==> src/rtl/watch_time_sender.sv <==
// Formats a snapshot of hour/min/sec as "HH:MM:SS\r\n" and writes it byte-by-byte to the UART TX FIFO.
// Optional macro CENTI_FIELD_EN appends ".CC" (centiseconds) after the seconds field.
module watch_time_sender (
  input  logic       clk,
  input  logic       reset,
  input  logic       send,
  input  logic [4:0] hour,
  input  logic [5:0] min,
  input  logic [5:0] sec,
  input  logic [6:0] centi,
  input  logic       fifo_full,
  output logic       fifo_wr_en,
  output logic [7:0] fifo_tx_data,
  output logic       busy
);

`ifdef CENTI_FIELD_EN
  localparam int unsigned FRAME_LEN = 13;
`else
  localparam int unsigned FRAME_LEN = 10;
`endif
  localparam logic [3:0] LAST_IDX = 4'(FRAME_LEN - 1);

  typedef enum logic [1:0] {
    ST_IDLE = 2'd0,
    ST_EMIT = 2'd1,
    ST_GAP  = 2'd2
  } state_t;

  // Values of 100 or more wrap modulo 100 before splitting into digits.
  function automatic logic [6:0] mod100(input logic [6:0] v);
    return (v >= 7'd100) ? (v - 7'd100) : v;
  endfunction

  function automatic logic [7:0] tens_ascii(input logic [6:0] v);
    logic [6:0] m;
    m = mod100(v);
    return 8'h30 + {4'd0, 4'(m / 7'd10)};
  endfunction

  function automatic logic [7:0] ones_ascii(input logic [6:0] v);
    logic [6:0] m;
    m = mod100(v);
    return 8'h30 + {4'd0, 4'(m % 7'd10)};
  endfunction

  state_t     r_state;
  logic [3:0] r_idx;
  logic [4:0] r_hour;
  logic [5:0] r_min;
  logic [5:0] r_sec;
  logic       r_wr_en;
  logic [7:0] r_tx_data;
  logic       r_busy;
  logic [7:0] w_byte;

`ifdef CENTI_FIELD_EN
  logic [6:0] r_centi;
`else
  logic       w_centi_unused;
  assign w_centi_unused = ^centi;
`endif

  always_comb begin
    w_byte = 8'h00;
    case (r_idx)
      4'd0:    w_byte = tens_ascii({2'b00, r_hour});
      4'd1:    w_byte = ones_ascii({2'b00, r_hour});
      4'd2:    w_byte = 8'h3A;
      4'd3:    w_byte = tens_ascii({1'b0, r_min});
      4'd4:    w_byte = ones_ascii({1'b0, r_min});
      4'd5:    w_byte = 8'h3A;
      4'd6:    w_byte = tens_ascii({1'b0, r_sec});
      4'd7:    w_byte = ones_ascii({1'b0, r_sec});
`ifdef CENTI_FIELD_EN
      4'd8:    w_byte = 8'h2E;
      4'd9:    w_byte = tens_ascii(r_centi);
      4'd10:   w_byte = ones_ascii(r_centi);
      4'd11:   w_byte = 8'h0D;
      4'd12:   w_byte = 8'h0A;
`else
      4'd8:    w_byte = 8'h0D;
      4'd9:    w_byte = 8'h0A;
`endif
      default: w_byte = 8'h00;
    endcase
  end

  // GAP after every write gives fifo_full a cycle to reflect the new entry.
  always_ff @(posedge clk or posedge reset) begin
    if (reset) begin
      r_state   <= ST_IDLE;
      r_idx     <= 4'd0;
      r_hour    <= 5'd0;
      r_min     <= 6'd0;
      r_sec     <= 6'd0;
`ifdef CENTI_FIELD_EN
      r_centi   <= 7'd0;
`endif
      r_wr_en   <= 1'b0;
      r_tx_data <= 8'h00;
      r_busy    <= 1'b0;
    end else begin
      case (r_state)
        ST_IDLE: begin
          r_wr_en <= 1'b0;
          if (send) begin
            r_hour  <= hour;
            r_min   <= min;
            r_sec   <= sec;
`ifdef CENTI_FIELD_EN
            r_centi <= centi;
`endif
            r_idx   <= 4'd0;
            r_busy  <= 1'b1;
            r_state <= ST_EMIT;
          end
        end
        ST_EMIT: begin
          if (!fifo_full) begin
            r_wr_en   <= 1'b1;
            r_tx_data <= w_byte;
            r_state   <= ST_GAP;
          end else begin
            r_wr_en   <= 1'b0;
          end
        end
        ST_GAP: begin
          r_wr_en <= 1'b0;
          if (r_idx == LAST_IDX) begin
            r_idx   <= 4'd0;
            r_busy  <= 1'b0;
            r_state <= ST_IDLE;
          end else begin
            r_idx   <= r_idx + 4'd1;
            r_state <= ST_EMIT;
          end
        end
        default: begin
          r_state <= ST_IDLE;
          r_idx   <= 4'd0;
          r_wr_en <= 1'b0;
          r_busy  <= 1'b0;
        end
      endcase
    end
  end

  assign fifo_wr_en   = r_wr_en;
  assign fifo_tx_data = r_tx_data;
  assign busy         = r_busy;

endmodule

==> config.mk <==
export PLATFORM = ihp-sg13g2
export DESIGN_NAME = watch_time_sender
export DESIGN_NICKNAME = d
export VERILOG_FILES = /design/src/rtl/watch_time_sender.sv
export SDC_FILE = /design/constraint.sdc
export NUM_CORES = 1
export LEC_CHECK = 0
export BUFFER_PORTS_ARGS = -buffer_cell sg13g2_buf_2
export CORE_MARGIN = 22
export CORE_UTILIZATION = 35
export DETAILED_ROUTE_END_ITERATION = 7
export HOLD_SLACK_MARGIN = 0.15
export PLACE_DENSITY = 0.6
export SLEW_MARGIN = 20
export SYNTH_ARGS = -nofsm -noshare
export SYNTH_HDL_FRONTEND = slang
export SYNTH_SLANG_ARGS = --single-unit
==> constraint.sdc <==
create_clock -name clk -period 4.2 [get_ports clk]
set_input_delay 0.84 -clock clk [delete_from_list [all_inputs] [get_ports clk]]
set_output_delay 0.84 -clock clk [all_outputs]
set_load 0.1 [all_outputs]
-- Word level (Yosys, flattened, before mapping)
Index checks and enable logic that the tools add are counted.
- bits in registers: 33
- input port bits: 28
- output and inout port bits: 10
- logic and storage cells: 58
- add/sub/neg operators: 7
- divide/modulo/power cells: 6
- equality and inequality tests: 14
- multiplexer cells: 13
- bitwise logic cells: 2
- reduce and logical (&&, ||, !) cells: 8
- operator list (kind ; count):
    $pmux W7 S9 ; 1
    $add A6 B4 Y7 const A ; 6
    $eq A4 B3 Y1 const B ; 4
    $div A6 B4 Y7 const B ; 2
    $mod A6 B4 Y7 const B ; 2
    $pmux W4 S3 ; 1
    $eq A4 B2 Y1 const B ; 2
    $eq A4 B4 Y1 const B ; 2
    $mux W4 ; 2
    $reduce_and A2 Y1 ; 4
    $div A5 B4 Y7 const B ; 1
    $mod A5 B4 Y7 const B ; 1
    $ne A2 B2 Y1 const B ; 3
    $pmux W2 S3 ; 1
    $mux W1 ; 5
    $add A4 B1 Y4 const B ; 1
    $eq A4 B1 Y1 const B ; 1
    $logic_not A4 Y1 ; 1
    $mux W2 ; 2
    $pmux W1 S3 ; 1
    $reduce_and A3 Y1 ; 1
    $eq A2 B1 Y1 const B ; 1
    $eq A2 B2 Y1 const B ; 1
    $logic_not A2 Y1 ; 1
    other kinds (2) ; 3

-- Longest topological paths before layout
Gate-level depths: netlist of the first run.
- depth in word-level cells: 3
- gate-level depth with buffers: 10
- gate-level depth less buffers: 7

-- Worst setup path after synthesis of the first run
OpenSTA, ideal clock, no wires.
- kind: input-to-reg
- start: input port send
- end: register r_min[4]
- setup time: 0.122 ns
- data arrival time: 1.685 ns
- data required time: 4.078 ns
- path slack: 2.393 ns
- stages on the path: 5
- buffers on the path: 2
- path through: nor2b_1 nor2b_1 buf_1 buf_1 mux2_1
- longest elaborated chain between the ends: 1
- RTL lines (what ; line ; RTL):
    start: declaration ; 6 ; input logic send,
    $reduce_and A2 Y1 (no source line) ; - ;
    end signal: assignment ; 109 ; r_min <= min;
    end: declaration ; 50 ; logic [5:0] r_min;
Every way passes these cells.
A chain may end at the register's enable or synchronous reset.

-- Worst setup path in the final report of the first run
- start: input port send
- end: register r_hour[2]
- longest elaborated chain between the ends: 1
- RTL lines (what ; line ; RTL):
    $reduce_and A2 Y1 (no source line) ; - ;
    end signal: assignment ; 108 ; r_hour <= hour;
    end: declaration ; 49 ; logic [4:0] r_hour;
Every way passes these cells.

==> flow_metrics.tcl, run 1 <==
set metrics [dict create \
    core_area_mm2 0.01158 \
    io_pins 38 \
    netSwitchingPower_mw 0.6123 \
    yosysSeqAreaShare_pct 34.93 \
    skew_ns 0.008108 \
    synth_comb_area_leader "simple AND/OR/NAND/NOR gates" \
    drive_above_1_share_pct 11.21 \
    grt_pass1_vias 2257 \
    pwr-share-comb_pct 51.0 \
    ys_top_cells_by_area "dfrbpq_1, o21ai_1, mux2_1" \
    synth_compound_area_share_pct 21.60 \
    finalWirelength_mm 8.559 \
    drt_first_pass_iters 4 \
    drc 0 \
    syn_inst 301 \
    cts_tree "built" \
    die_area_mm2 0.02361 \
    tightest_slew_ns 0.4352 \
    routedWlPerCell_um 24.59 \
    p_leak_nw 451.7 \
    synth_mux_area_share_pct 6.900 \
    nets 376 \
    synth.ff_latch_count 30 \
    p_int_mw 0.9419 \
    dieWidth_um 153.6 \
    final_area_mm2 0.004592 \
    cp_data_arrival_time_ns 2.05 \
    ctsHtreeMaxLevel 3 \
    fillers 757 \
    globalplace.congestion 0.4920 \
    areaGrowthSynthToFinish_pct 9.142 \
    synth_top_area_cell "dfrbpq_1" \
    hpwlAfterDp_mm 6.679 \
    ys_warn_count 1 \
    p_clk_share_pct 9.7 \
    fmax_mhz 516.3 \
    fanout_violations 0 \
    post-cts-setup-buffers 0 \
    clk_pin_slew_ns 0.04 \
    critPathMaxStageDelay_ns 0.28 \
    path_class "input port to flop" \
    tns_ns 0 \
    p_per_area_mw_per_mm2 338.5 \
    status "finished clean" \
    ant_nets 0 \
    synth_cell_types 30 \
    crit_slowest_cell "nor2b_1" \
    vias 2252 \
    report.power.total_mw 1.555 \
    setup_violations 0 \
    finalCritPeriodShare_pct 46.11 \
    grt_pass1_wl_mm 13.67 \
    crit_path_start_kind "input port" \
    grt_max_degree 9 \
    cp_max_fo 8 \
    hold_ws_ns 0.3044 \
    grt_overflow 0 \
    antenna_found_initial 0 \
    drt_iter0_drc 100 \
    finalHoldViolCount 0 \
    vdd_ir_drop_max_v 0.002341 \
    drv_cap 0 \
    synth_xor_area_share_pct 1.380 \
    sequentialPowerShare_pct 39.4 \
    n_antenna_cell 0 \
    hold_path_class "flop to flop" \
    place_area_mm2 0.004451 \
    clk_latency_ns 0.23 \
    wl_metal3_mm 3.892 \
    relSlewSlack_pct 82.64 \
    cts_inserted_buffers 9 \
    register_area_mm2 0.001470 \
    initial_utilization_pct 36.33 \
    drv_slew 0 \
    ctsResizeCount 0 \
    tap_cells 0 \
    fin_crit_ns 1.937 \
    wirelength_metal2_mm 4.348 \
    synth-simple-area-share_pct 26.78 \
    port_buffers 28 \
    netSwitchingFraction_pct 39.38 \
    synth_top_area_share_pct 34.93 \
    wl_metal4_um 318 \
    vias_per_cell 6.471 \
    die_h_um 153.6 \
    cp_data_required_time_ns 4.31 \
    synth_area_per_cell_um2 13.98 \
    path_cells "buf_2 -> nor2b_1 -> nor2b_1 -> buf_1 -> buf_1 -> mux2_1" \
    grt.total_usage_pct 5.061 \
    syn_area_mm2 0.004208 \
    multi_input_area_mm2 0.002384 \
    root_buffer "buf_4" \
    endpoint_kind "flop" \
    core.rowCount 28 \
    clock_sinks 30 \
    clockBufferDepth 2 \
    rsz0062_at_grt "no" \
    cts_hold_buf 0 \
]
-- synthesized netlist by cell type --
library cell,number
nand3b_1,1
tielo,1
a22oi_1,8
buf_8,1
or2_1,6
or4_1,10
nand3_1,9
nor3_1,13
nand2b_1,19
nor2_1,17
nand2_1,22
nor4_1,4
dfrbpq_1,30
xnor2_1,4
mux2_1,16
a21oi_1,30
buf_1,12
a221oi_1,14
inv_1,15
or3_1,3
a21o_1,3
nor3_2,2
and3_1,3
buf_4,5
o21ai_1,34
and2_1,2
buf_2,9
and4_1,2
nand4_1,3
nor2b_1,3
-- flip-flops by register name, summed over array words and instances, names as in the netlist --
| register | count |
|---|---|
| r_idx | 4 |
| fifo_wr_en | 1 |
| busy | 1 |
| fifo_tx_data | 5 |
| r_sec | 6 |
| r_min | 6 |
| r_hour | 5 |
| r_state | 2 |
-- layout make-up --
| type | count | share of cell area, % |
|---|---|---|
| multi-input combinational | 228 | 51.92 |
| sequential | 30 | 32.00 |
| timing repair buffer | 62 | 10.90 |
| clock buffer | 9 | 2.845 |
| inverter | 15 | 1.778 |
| tie | 2 | 0.3161 |
| clock inverter | 2 | 0.2371 |
-- per-layer routing --
metal   GRT usage (%)  vias up  share of wire, %
Metal1              -     1194                 -
Metal2          12.40     1003                51
Metal3          8.124       55                45
Metal4         0.2534        0               3.7
Metal5              0        -                 0
-- critical path: cells and delay by family --
family                 cells  cell delay (ns)
and+or+nand+nor            2             0.52
buffers and inverters      3             0.49
muxes                      1             0.20
-- logic make-up after synthesis --
family          Yosys count
compound gates           89
xor+xnor                  4
buf+inv                  42
flops                    30
mux                      16
other cells               1
simple gates            119
-- placed cells by master (no fill, tap or decap), types with 3 or more instances in the layout --
cell type	count
o21ai_1	34
nor2b_1	3
nor4_1	4
mux2_1	16
buf_2	28
nand4_1	3
or4_1	10
a221oi_1	14
or3_1	3
nand3_1	9
or2_1	6
nor3_1	13
dfrbpq_1	30
inv_1	17
a21oi_1	30
and3_1	3
buf_1	34
nor2_1	17
a22oi_1	8
a21o_1	3
xnor2_1	4
buf_4	9
nand2_1	22
nand2b_1	19
-- power by group through the flow --
| stage | sequential (mW) | combinational [mW] | clock [mW] |
|---|---|---|---|
| 2_1_floorplan | 0.677 | 0.569 | 0 |
| 3_3_place_gp | 0.618 | 0.775 | 0 |
| 3_5_place_dp | 0.619 | 0.786 | 0 |
| 4_1_cts | 0.615 | 0.789 | 0.155 |
| 5_1_grt | 0.626 | 0.871 | 0.166 |
| 6_report | 0.612 | 0.792 | 0.151 |
-- final timing paths --
path / from / endpoint / slack (ns) / cells after the start
worst max-delay path: send / r_hour[2]$_DFFE_PP0P_ / 2.26 / 6
worst min-delay path: fifo_tx_data[2]$_DFFE_PP0P_ / fifo_tx_data[2]$_DFFE_PP0P_ / 0.30 / 2
worst max register to register: r_idx[0]$_DFFE_PP0P_ / fifo_tx_data[3]$_DFFE_PP0P_ / 2.29 / 11
worst min register to register: fifo_tx_data[2]$_DFFE_PP0P_ / fifo_tx_data[2]$_DFFE_PP0P_ / 0.30 / 2
max in group asynchronous: reset / r_hour[3]$_DFFE_PP0P_ / 2.78 / 4
min in group asynchronous: reset / r_idx[3]$_DFFE_PP0P_ / 0.88 / 2
-- metrics by stage --
step | utilization [%] | cells | setup slack [ns]
finish | 39.65 | 348 | 2.263
global route | 39.65 | 348 | 2.136
CTS | 39.65 | 348 | 2.255
detailed placement | 38.42 | 337 | 2.007
global placement | 38.42 | 337 | 2.032
floorplan | - | 302 | 2.393
Note: power is estimated with default switching activity, not from simulation.
==> run 2, diff against run 1 <==
clock period = 1.9 ns   (was 4.2 ns; I/O delays follow)
==> run 2 against run 1 <==
Count of clock-buffer cells in the layout stayed put. Sequential cell count stayed put. Worst setup slack worse by 2.1 ns. Power is 120% higher. Register-to-register slack worse by 2.1 ns. Largest power group unchanged. Hold slack worse by 0.027 ns. Critical path depth is 3 higher. Global-route usage is 0.063 points higher.
==> flow_metrics.tcl, run 2 (synthesis gave the netlist of run 1 again) <==
set metrics [dict create \
    grt_overflow 0 \
    top_regs "r_min: 6 flops, r_sec: 6 flops" \
    drc 0 \
    relSlewSlack_pct 82.94 \
    tns_ns 0 \
    ctsHtreeMaxLevel 3 \
    sequentialPowerShare_pct 39.3 \
    cts_inserted_buffers 9 \
    cts_tree "built" \
    antenna_found_initial 0 \
    n_antenna_cell 0 \
    final_common_cell "buf_1" \
    finalHoldViolCount 0 \
    clockBufferDepth 2 \
    netSwitchingFraction_pct 39.19 \
    vias 2338 \
    cts_hold_buf 0 \
    die_h_um 153.6 \
    hold_ws_ns 0.2771 \
    setup_violations 0 \
    routedWlPerCell_um 23.84 \
    hpwlAfterDp_mm 6.781 \
    wl_metal4_um 259 \
    vias_per_cell 6.531 \
    hold_path_class "flop to flop" \
    areaGrowthSynthToFinish_pct 11.04 \
    drv_cap 0 \
    grt_pass1_vias 2349 \
    grt_max_degree 9 \
    fin_crit_ns 1.735 \
    skew_ns 0.003638 \
    p_per_area_mw_per_mm2 741.1 \
    wl_metal3_mm 3.890 \
    fmax_mhz 576.2 \
    p_leak_nw 447.6 \
    endpoint_kind "flop" \
    nets 386 \
    fanout_violations 0 \
    p_int_mw 2.105 \
    globalplace.congestion 0.4922 \
    drt_first_pass_iters 4 \
    grt_pass1_wl_mm 13.99 \
    post-cts-setup-buffers 0 \
    die_area_mm2 0.02361 \
    finalWirelength_mm 8.535 \
    grt.total_usage_pct 5.124 \
    drv_slew 0 \
    ctsResizeCount 0 \
    tightest_slew_ns 0.4278 \
    rsz0062_at_grt "no" \
    clk_latency_ns 0.22 \
    port_buffers 28 \
    status "finished clean" \
    clk_pin_slew_ns 0.04 \
    netSwitchingPower_mw 1.357 \
    crit_path_start_kind "flop" \
    drive_above_1_share_pct 12.01 \
    p_clk_share_pct 9.3 \
    clock_sinks 30 \
    ant_nets 0 \
    core.rowCount 28 \
    root_buffer "buf_4" \
    cp_data_required_time_ns 2.00 \
    finalCritPeriodShare_pct 91.33 \
    core_area_mm2 0.01158 \
    pwr-share-comb_pct 51.4 \
    initial_utilization_pct 36.33 \
    dieWidth_um 153.6 \
    layout_common_cells "buf_1, o21ai_1, buf_2, a21oi_1, dfrbpq_1" \
    io_pins 38 \
    tap_cells 0 \
    cp_max_fo 8 \
    drt_iter0_drc 169 \
    path_class "flop to flop" \
    vdd_ir_drop_max_v 0.005639 \
    post-route-util_pct 40.34 \
    cp_data_arrival_time_ns 1.83 \
    wirelength_metal2_mm 4.385 \
]
[run 2: per-layer routing]
layer | vias up | global-route usage [%] | part of all wire (%)
Metal4 | 0 | 0 | 3.0
Metal1 | 1227 | - | -
Metal5 | - | 0 | 0
Metal3 | 63 | 8.257 | 46
Metal2 | 1048 | 12.77 | 51
[run 2: critical path, stage by stage, from the launching register on]
cell	delay [ns]
dfrbpq_1	0.28
buf_2	0.18
buf_1	0.15
or4_1	0.11
a21oi_1	0.06
a221oi_1	0.29
and4_1	0.25
or4_1	0.10
nand3_1	0.10
a21oi_1	0.09
[run 2: final timing paths]
| path | endpoint | depth (start not counted) | slack (ns) | start |
|---|---|---|---|---|
| min in group asynchronous | busy$_DFFE_PP0P_ | 2 | 0.50 | reset |
| setup / recovery | fifo_tx_data[2]$_DFFE_PP0P_ | 9 | 0.16 | r_idx[3]$_DFFE_PP0P_ |
| hold reg to reg | fifo_wr_en$_DFF_PP0_ | 1 | 0.28 | r_state[1]$_DFFE_PP0P_ |
| setup reg to reg | fifo_tx_data[2]$_DFFE_PP0P_ | 9 | 0.16 | r_idx[3]$_DFFE_PP0P_ |
| hold / removal | fifo_wr_en$_DFF_PP0_ | 1 | 0.28 | r_state[1]$_DFFE_PP0P_ |
| max in group asynchronous | r_min[3]$_DFFE_PP0P_ | 4 | 1.00 | reset |
[run 2: final cells by class]
| type | count | area (um2) |
|---|---|---|
| inverters | 15 | 81.65 |
| clock inverters | 2 | 10.89 |
| clock buffers | 9 | 130.6 |
| multi-input cells | 228 | 2384 |
| repair buffers | 72 | 580.6 |
| flip-flops and latches | 30 | 1470 |
| tie cells | 2 | 14.52 |
| fillers | 748 | 6911 |
[run 2: power by group through the flow]
stage	Sequential (mW)	Clock (mW)	Combinational, mW
final	1.36	0.321	1.78
after floorplan	1.50	0	1.26
after CTS	1.36	0.328	1.77
after detailed placement	1.37	0	1.77
after global placement	1.37	0	1.74
after global routing	1.39	0.353	1.97
[run 2: metrics by stage]
| stage | power [mW] | instance area (um2) | std cells | setup slack (ns) |
|---|---|---|---|---|
| after floorplan | 2.755 | 4215 | 302 | 0.5529 |
| after global placement | 3.112 | 4531 | 347 | 0.2301 |
| after detailed placement | 3.138 | 4531 | 347 | 0.2258 |
| after CTS | 3.465 | 4672 | 358 | 0.2035 |
| after global routing | 3.715 | 4672 | 358 | 0.02381 |
| final | 3.462 | 4672 | 358 | 0.1646 |
==> run 3, diff against run 2 <==
HOLD_SLACK_MARGIN = default   (was 0.15)
PLACE_DENSITY = 0.56   (was 0.6)
==> run 3 against run 2 <==
Combinational power is essentially flat. Sequential cell count is the same. Sequential share of layout area shrank 0.21 points. Wire length grew 3.0%. Critical path depth rose by 1. Non-clock buffer count is 1 higher. Global-route usage grew 0.14 points. Worst setup slack got worse by 0.013 ns. Core utilization up 0.27 points. Largest cell class unchanged. Highest routed layer unchanged.
==> flow_metrics.tcl, run 3 (synthesis gave the netlist of run 1 again) <==
set metrics [dict create \
    relSlewSlack_pct 82.15 \
    netSwitchingFraction_pct 39.46 \
    dieWidth_um 153.6 \
    cp_max_fo 8 \
    drv_cap 0 \
    fmax_mhz 572.1 \
    cp_data_required_time_ns 2.00 \
    tns_ns 0 \
    globalplace.congestion 0.4858 \
    crit_path_start_kind "flop" \
    path_class "flop to flop" \
    rsz0062_at_grt "no" \
    finalWirelength_mm 8.795 \
    drt_first_pass_iters 4 \
    clk_pin_slew_ns 0.04 \
    p_leak_nw 442.8 \
    cpLargestDelayFamily "simple AND/OR/NAND/NOR gates" \
    pwr-share-comb_pct 51.5 \
    core.rowCount 28 \
    drv_slew 0 \
    skew_ns 0.01165 \
    drc 0 \
    routedWlPerCell_um 24.50 \
    grt_max_degree 9 \
    grt_pass1_wl_mm 14.10 \
    vdd_ir_drop_max_v 0.007391 \
    drive_above_1_share_pct 13.37 \
    wirelength_metal2_mm 4.672 \
    die_h_um 153.6 \
    netSwitchingPower_mw 1.380 \
    status "finished clean" \
    nets 387 \
    fanout_violations 0 \
    fin_crit_ns 1.748 \
    crit_slowest_cell "dfrbpq_1" \
    tap_cells 0 \
    vias 2294 \
    clock_sinks 30 \
    io_pins 38 \
    timing.critical_path.buf_inv 3 \
    endpoint_kind "flop" \
    layout_common_cells "buf_2, buf_1, o21ai_1, a21oi_1, dfrbpq_1" \
    wl_metal3_mm 3.935 \
    areaGrowthSynthToFinish_pct 11.77 \
    p_int_mw 2.116 \
    hpwlAfterDp_mm 6.866 \
    clockBufferDepth 2 \
    cts_inserted_buffers 9 \
    n_antenna_cell 0 \
    p_clk_share_pct 9.6 \
    initial_utilization_pct 36.33 \
    hold_path_class "input port to flop" \
    grt.total_usage_pct 5.263 \
    antenna_found_initial 0 \
    cts_tree "built" \
    finalHoldViolCount 0 \
    top_regs "r_min: 6 flops, r_sec: 6 flops" \
    vias_per_cell 6.390 \
    tightest_slew_ns 0.4475 \
    ctsHtreeMaxLevel 3 \
    grt_overflow 0 \
    drt_iter0_drc 157 \
    p_per_area_mw_per_mm2 743.5 \
    clk_latency_ns 0.23 \
    wl_metal4_um 186 \
    setup_violations 0 \
    numPlacedInstances 347 \
    cts_hold_buf 0 \
    grt_pass1_vias 2317 \
    root_buffer "buf_4" \
    core_area_mm2 0.01158 \
    fin_cells 359 \
    cp_data_arrival_time_ns 1.85 \
    path_cells "buf_1 -> buf_1 -> buf_2 -> nand2b_1 -> o21ai_1 -> a22oi_1 -> or2_1 -> o21ai_1 -> nor4_1 -> nor3_1" \
    finalCritPeriodShare_pct 91.99 \
    sequentialPowerShare_pct 39.0 \
    critPathMaxStageDelay_ns 0.27 \
    ant_nets 0 \
    ctsResizeCount 0 \
    die_area_mm2 0.02361 \
    port_buffers 28 \
]
## run 3: area by class of cell
type | count | area, um2
clock buffer | 9 | 130.6
clock inverter | 2 | 10.89
fill | 769 | 6880
inverter | 15 | 81.65
multi-input combinational | 228 | 2384
sequential | 30 | 1470
tie | 2 | 14.52
timing repair buffer | 73 | 611.5
## run 3: stage by stage
stage / power [mW] / area [um2] / util, % / hold WS [ns] / worst slack [ns]
after floorplan: 2.755 / 4215 / - / 0.2812 / 0.5529
after global placement: 3.127 / 4552 / 39.30 / 0.2879 / 0.1495
after detailed placement: 3.154 / 4552 / 39.30 / 0.2927 / 0.1141
after CTS: 3.496 / 4694 / 40.52 / 0.2739 / 0.1061
after global routing: 3.748 / 4703 / 40.60 / 0.2644 / 0.02730
final: 3.497 / 4703 / 40.60 / 0.2861 / 0.1521
## run 3: power by group through the flow
| stage | Sequential (mW) | Clock, mW | Combinational [mW] |
|---|---|---|---|
| 3_5_place_dp | 1.38 | 0 | 1.78 |
| 2_1_floorplan | 1.50 | 0 | 1.26 |
| 3_3_place_gp | 1.37 | 0 | 1.76 |
| 4_1_cts | 1.37 | 0.346 | 1.78 |
| 6_report | 1.36 | 0.334 | 1.80 |
| 5_1_grt | 1.40 | 0.366 | 1.98 |
## run 3: worst paths after layout
kind | from | endpoint | slack, ns | cells past startpoint
worst max-delay path | r_idx[1]$_DFFE_PP0P_ | fifo_tx_data[0]$_DFFE_PP0P_ | 0.15 | 10
worst min-delay path | fifo_full | fifo_wr_en$_DFF_PP0_ | 0.29 | 2
worst max register to register | r_idx[1]$_DFFE_PP0P_ | fifo_tx_data[0]$_DFFE_PP0P_ | 0.15 | 10
worst min register to register | fifo_tx_data[2]$_DFFE_PP0P_ | fifo_tx_data[2]$_DFFE_PP0P_ | 0.31 | 2
max in group asynchronous | reset | fifo_wr_en$_DFF_PP0_ | 0.99 | 4
min in group asynchronous | reset | r_idx[3]$_DFFE_PP0P_ | 0.46 | 2
## run 3: repair_timing
action	CTS	global route
setup buffers	0	1
endpoints found under the hold margin	0	0
setup endpoints to repair	0	2
## run 3: worst register-to-register path, stage delays in order (launching register included)
cell	delay (ns)
dfrbpq_1	0.27
buf_1	0.17
buf_1	0.17
buf_2	0.14
nand2b_1	0.08
o21ai_1	0.05
a22oi_1	0.26
or2_1	0.16
o21ai_1	0.07
nor4_1	0.18
nor3_1	0.07
## run 3: routing by layer
metal	global-route usage, %	vias to the layer above	share of wire (%)
Metal1	-	1225	-
Metal2	13.10	1028	53
Metal3	8.405	41	45
Metal4	0.1169	0	2.1
Metal5	0	-	0
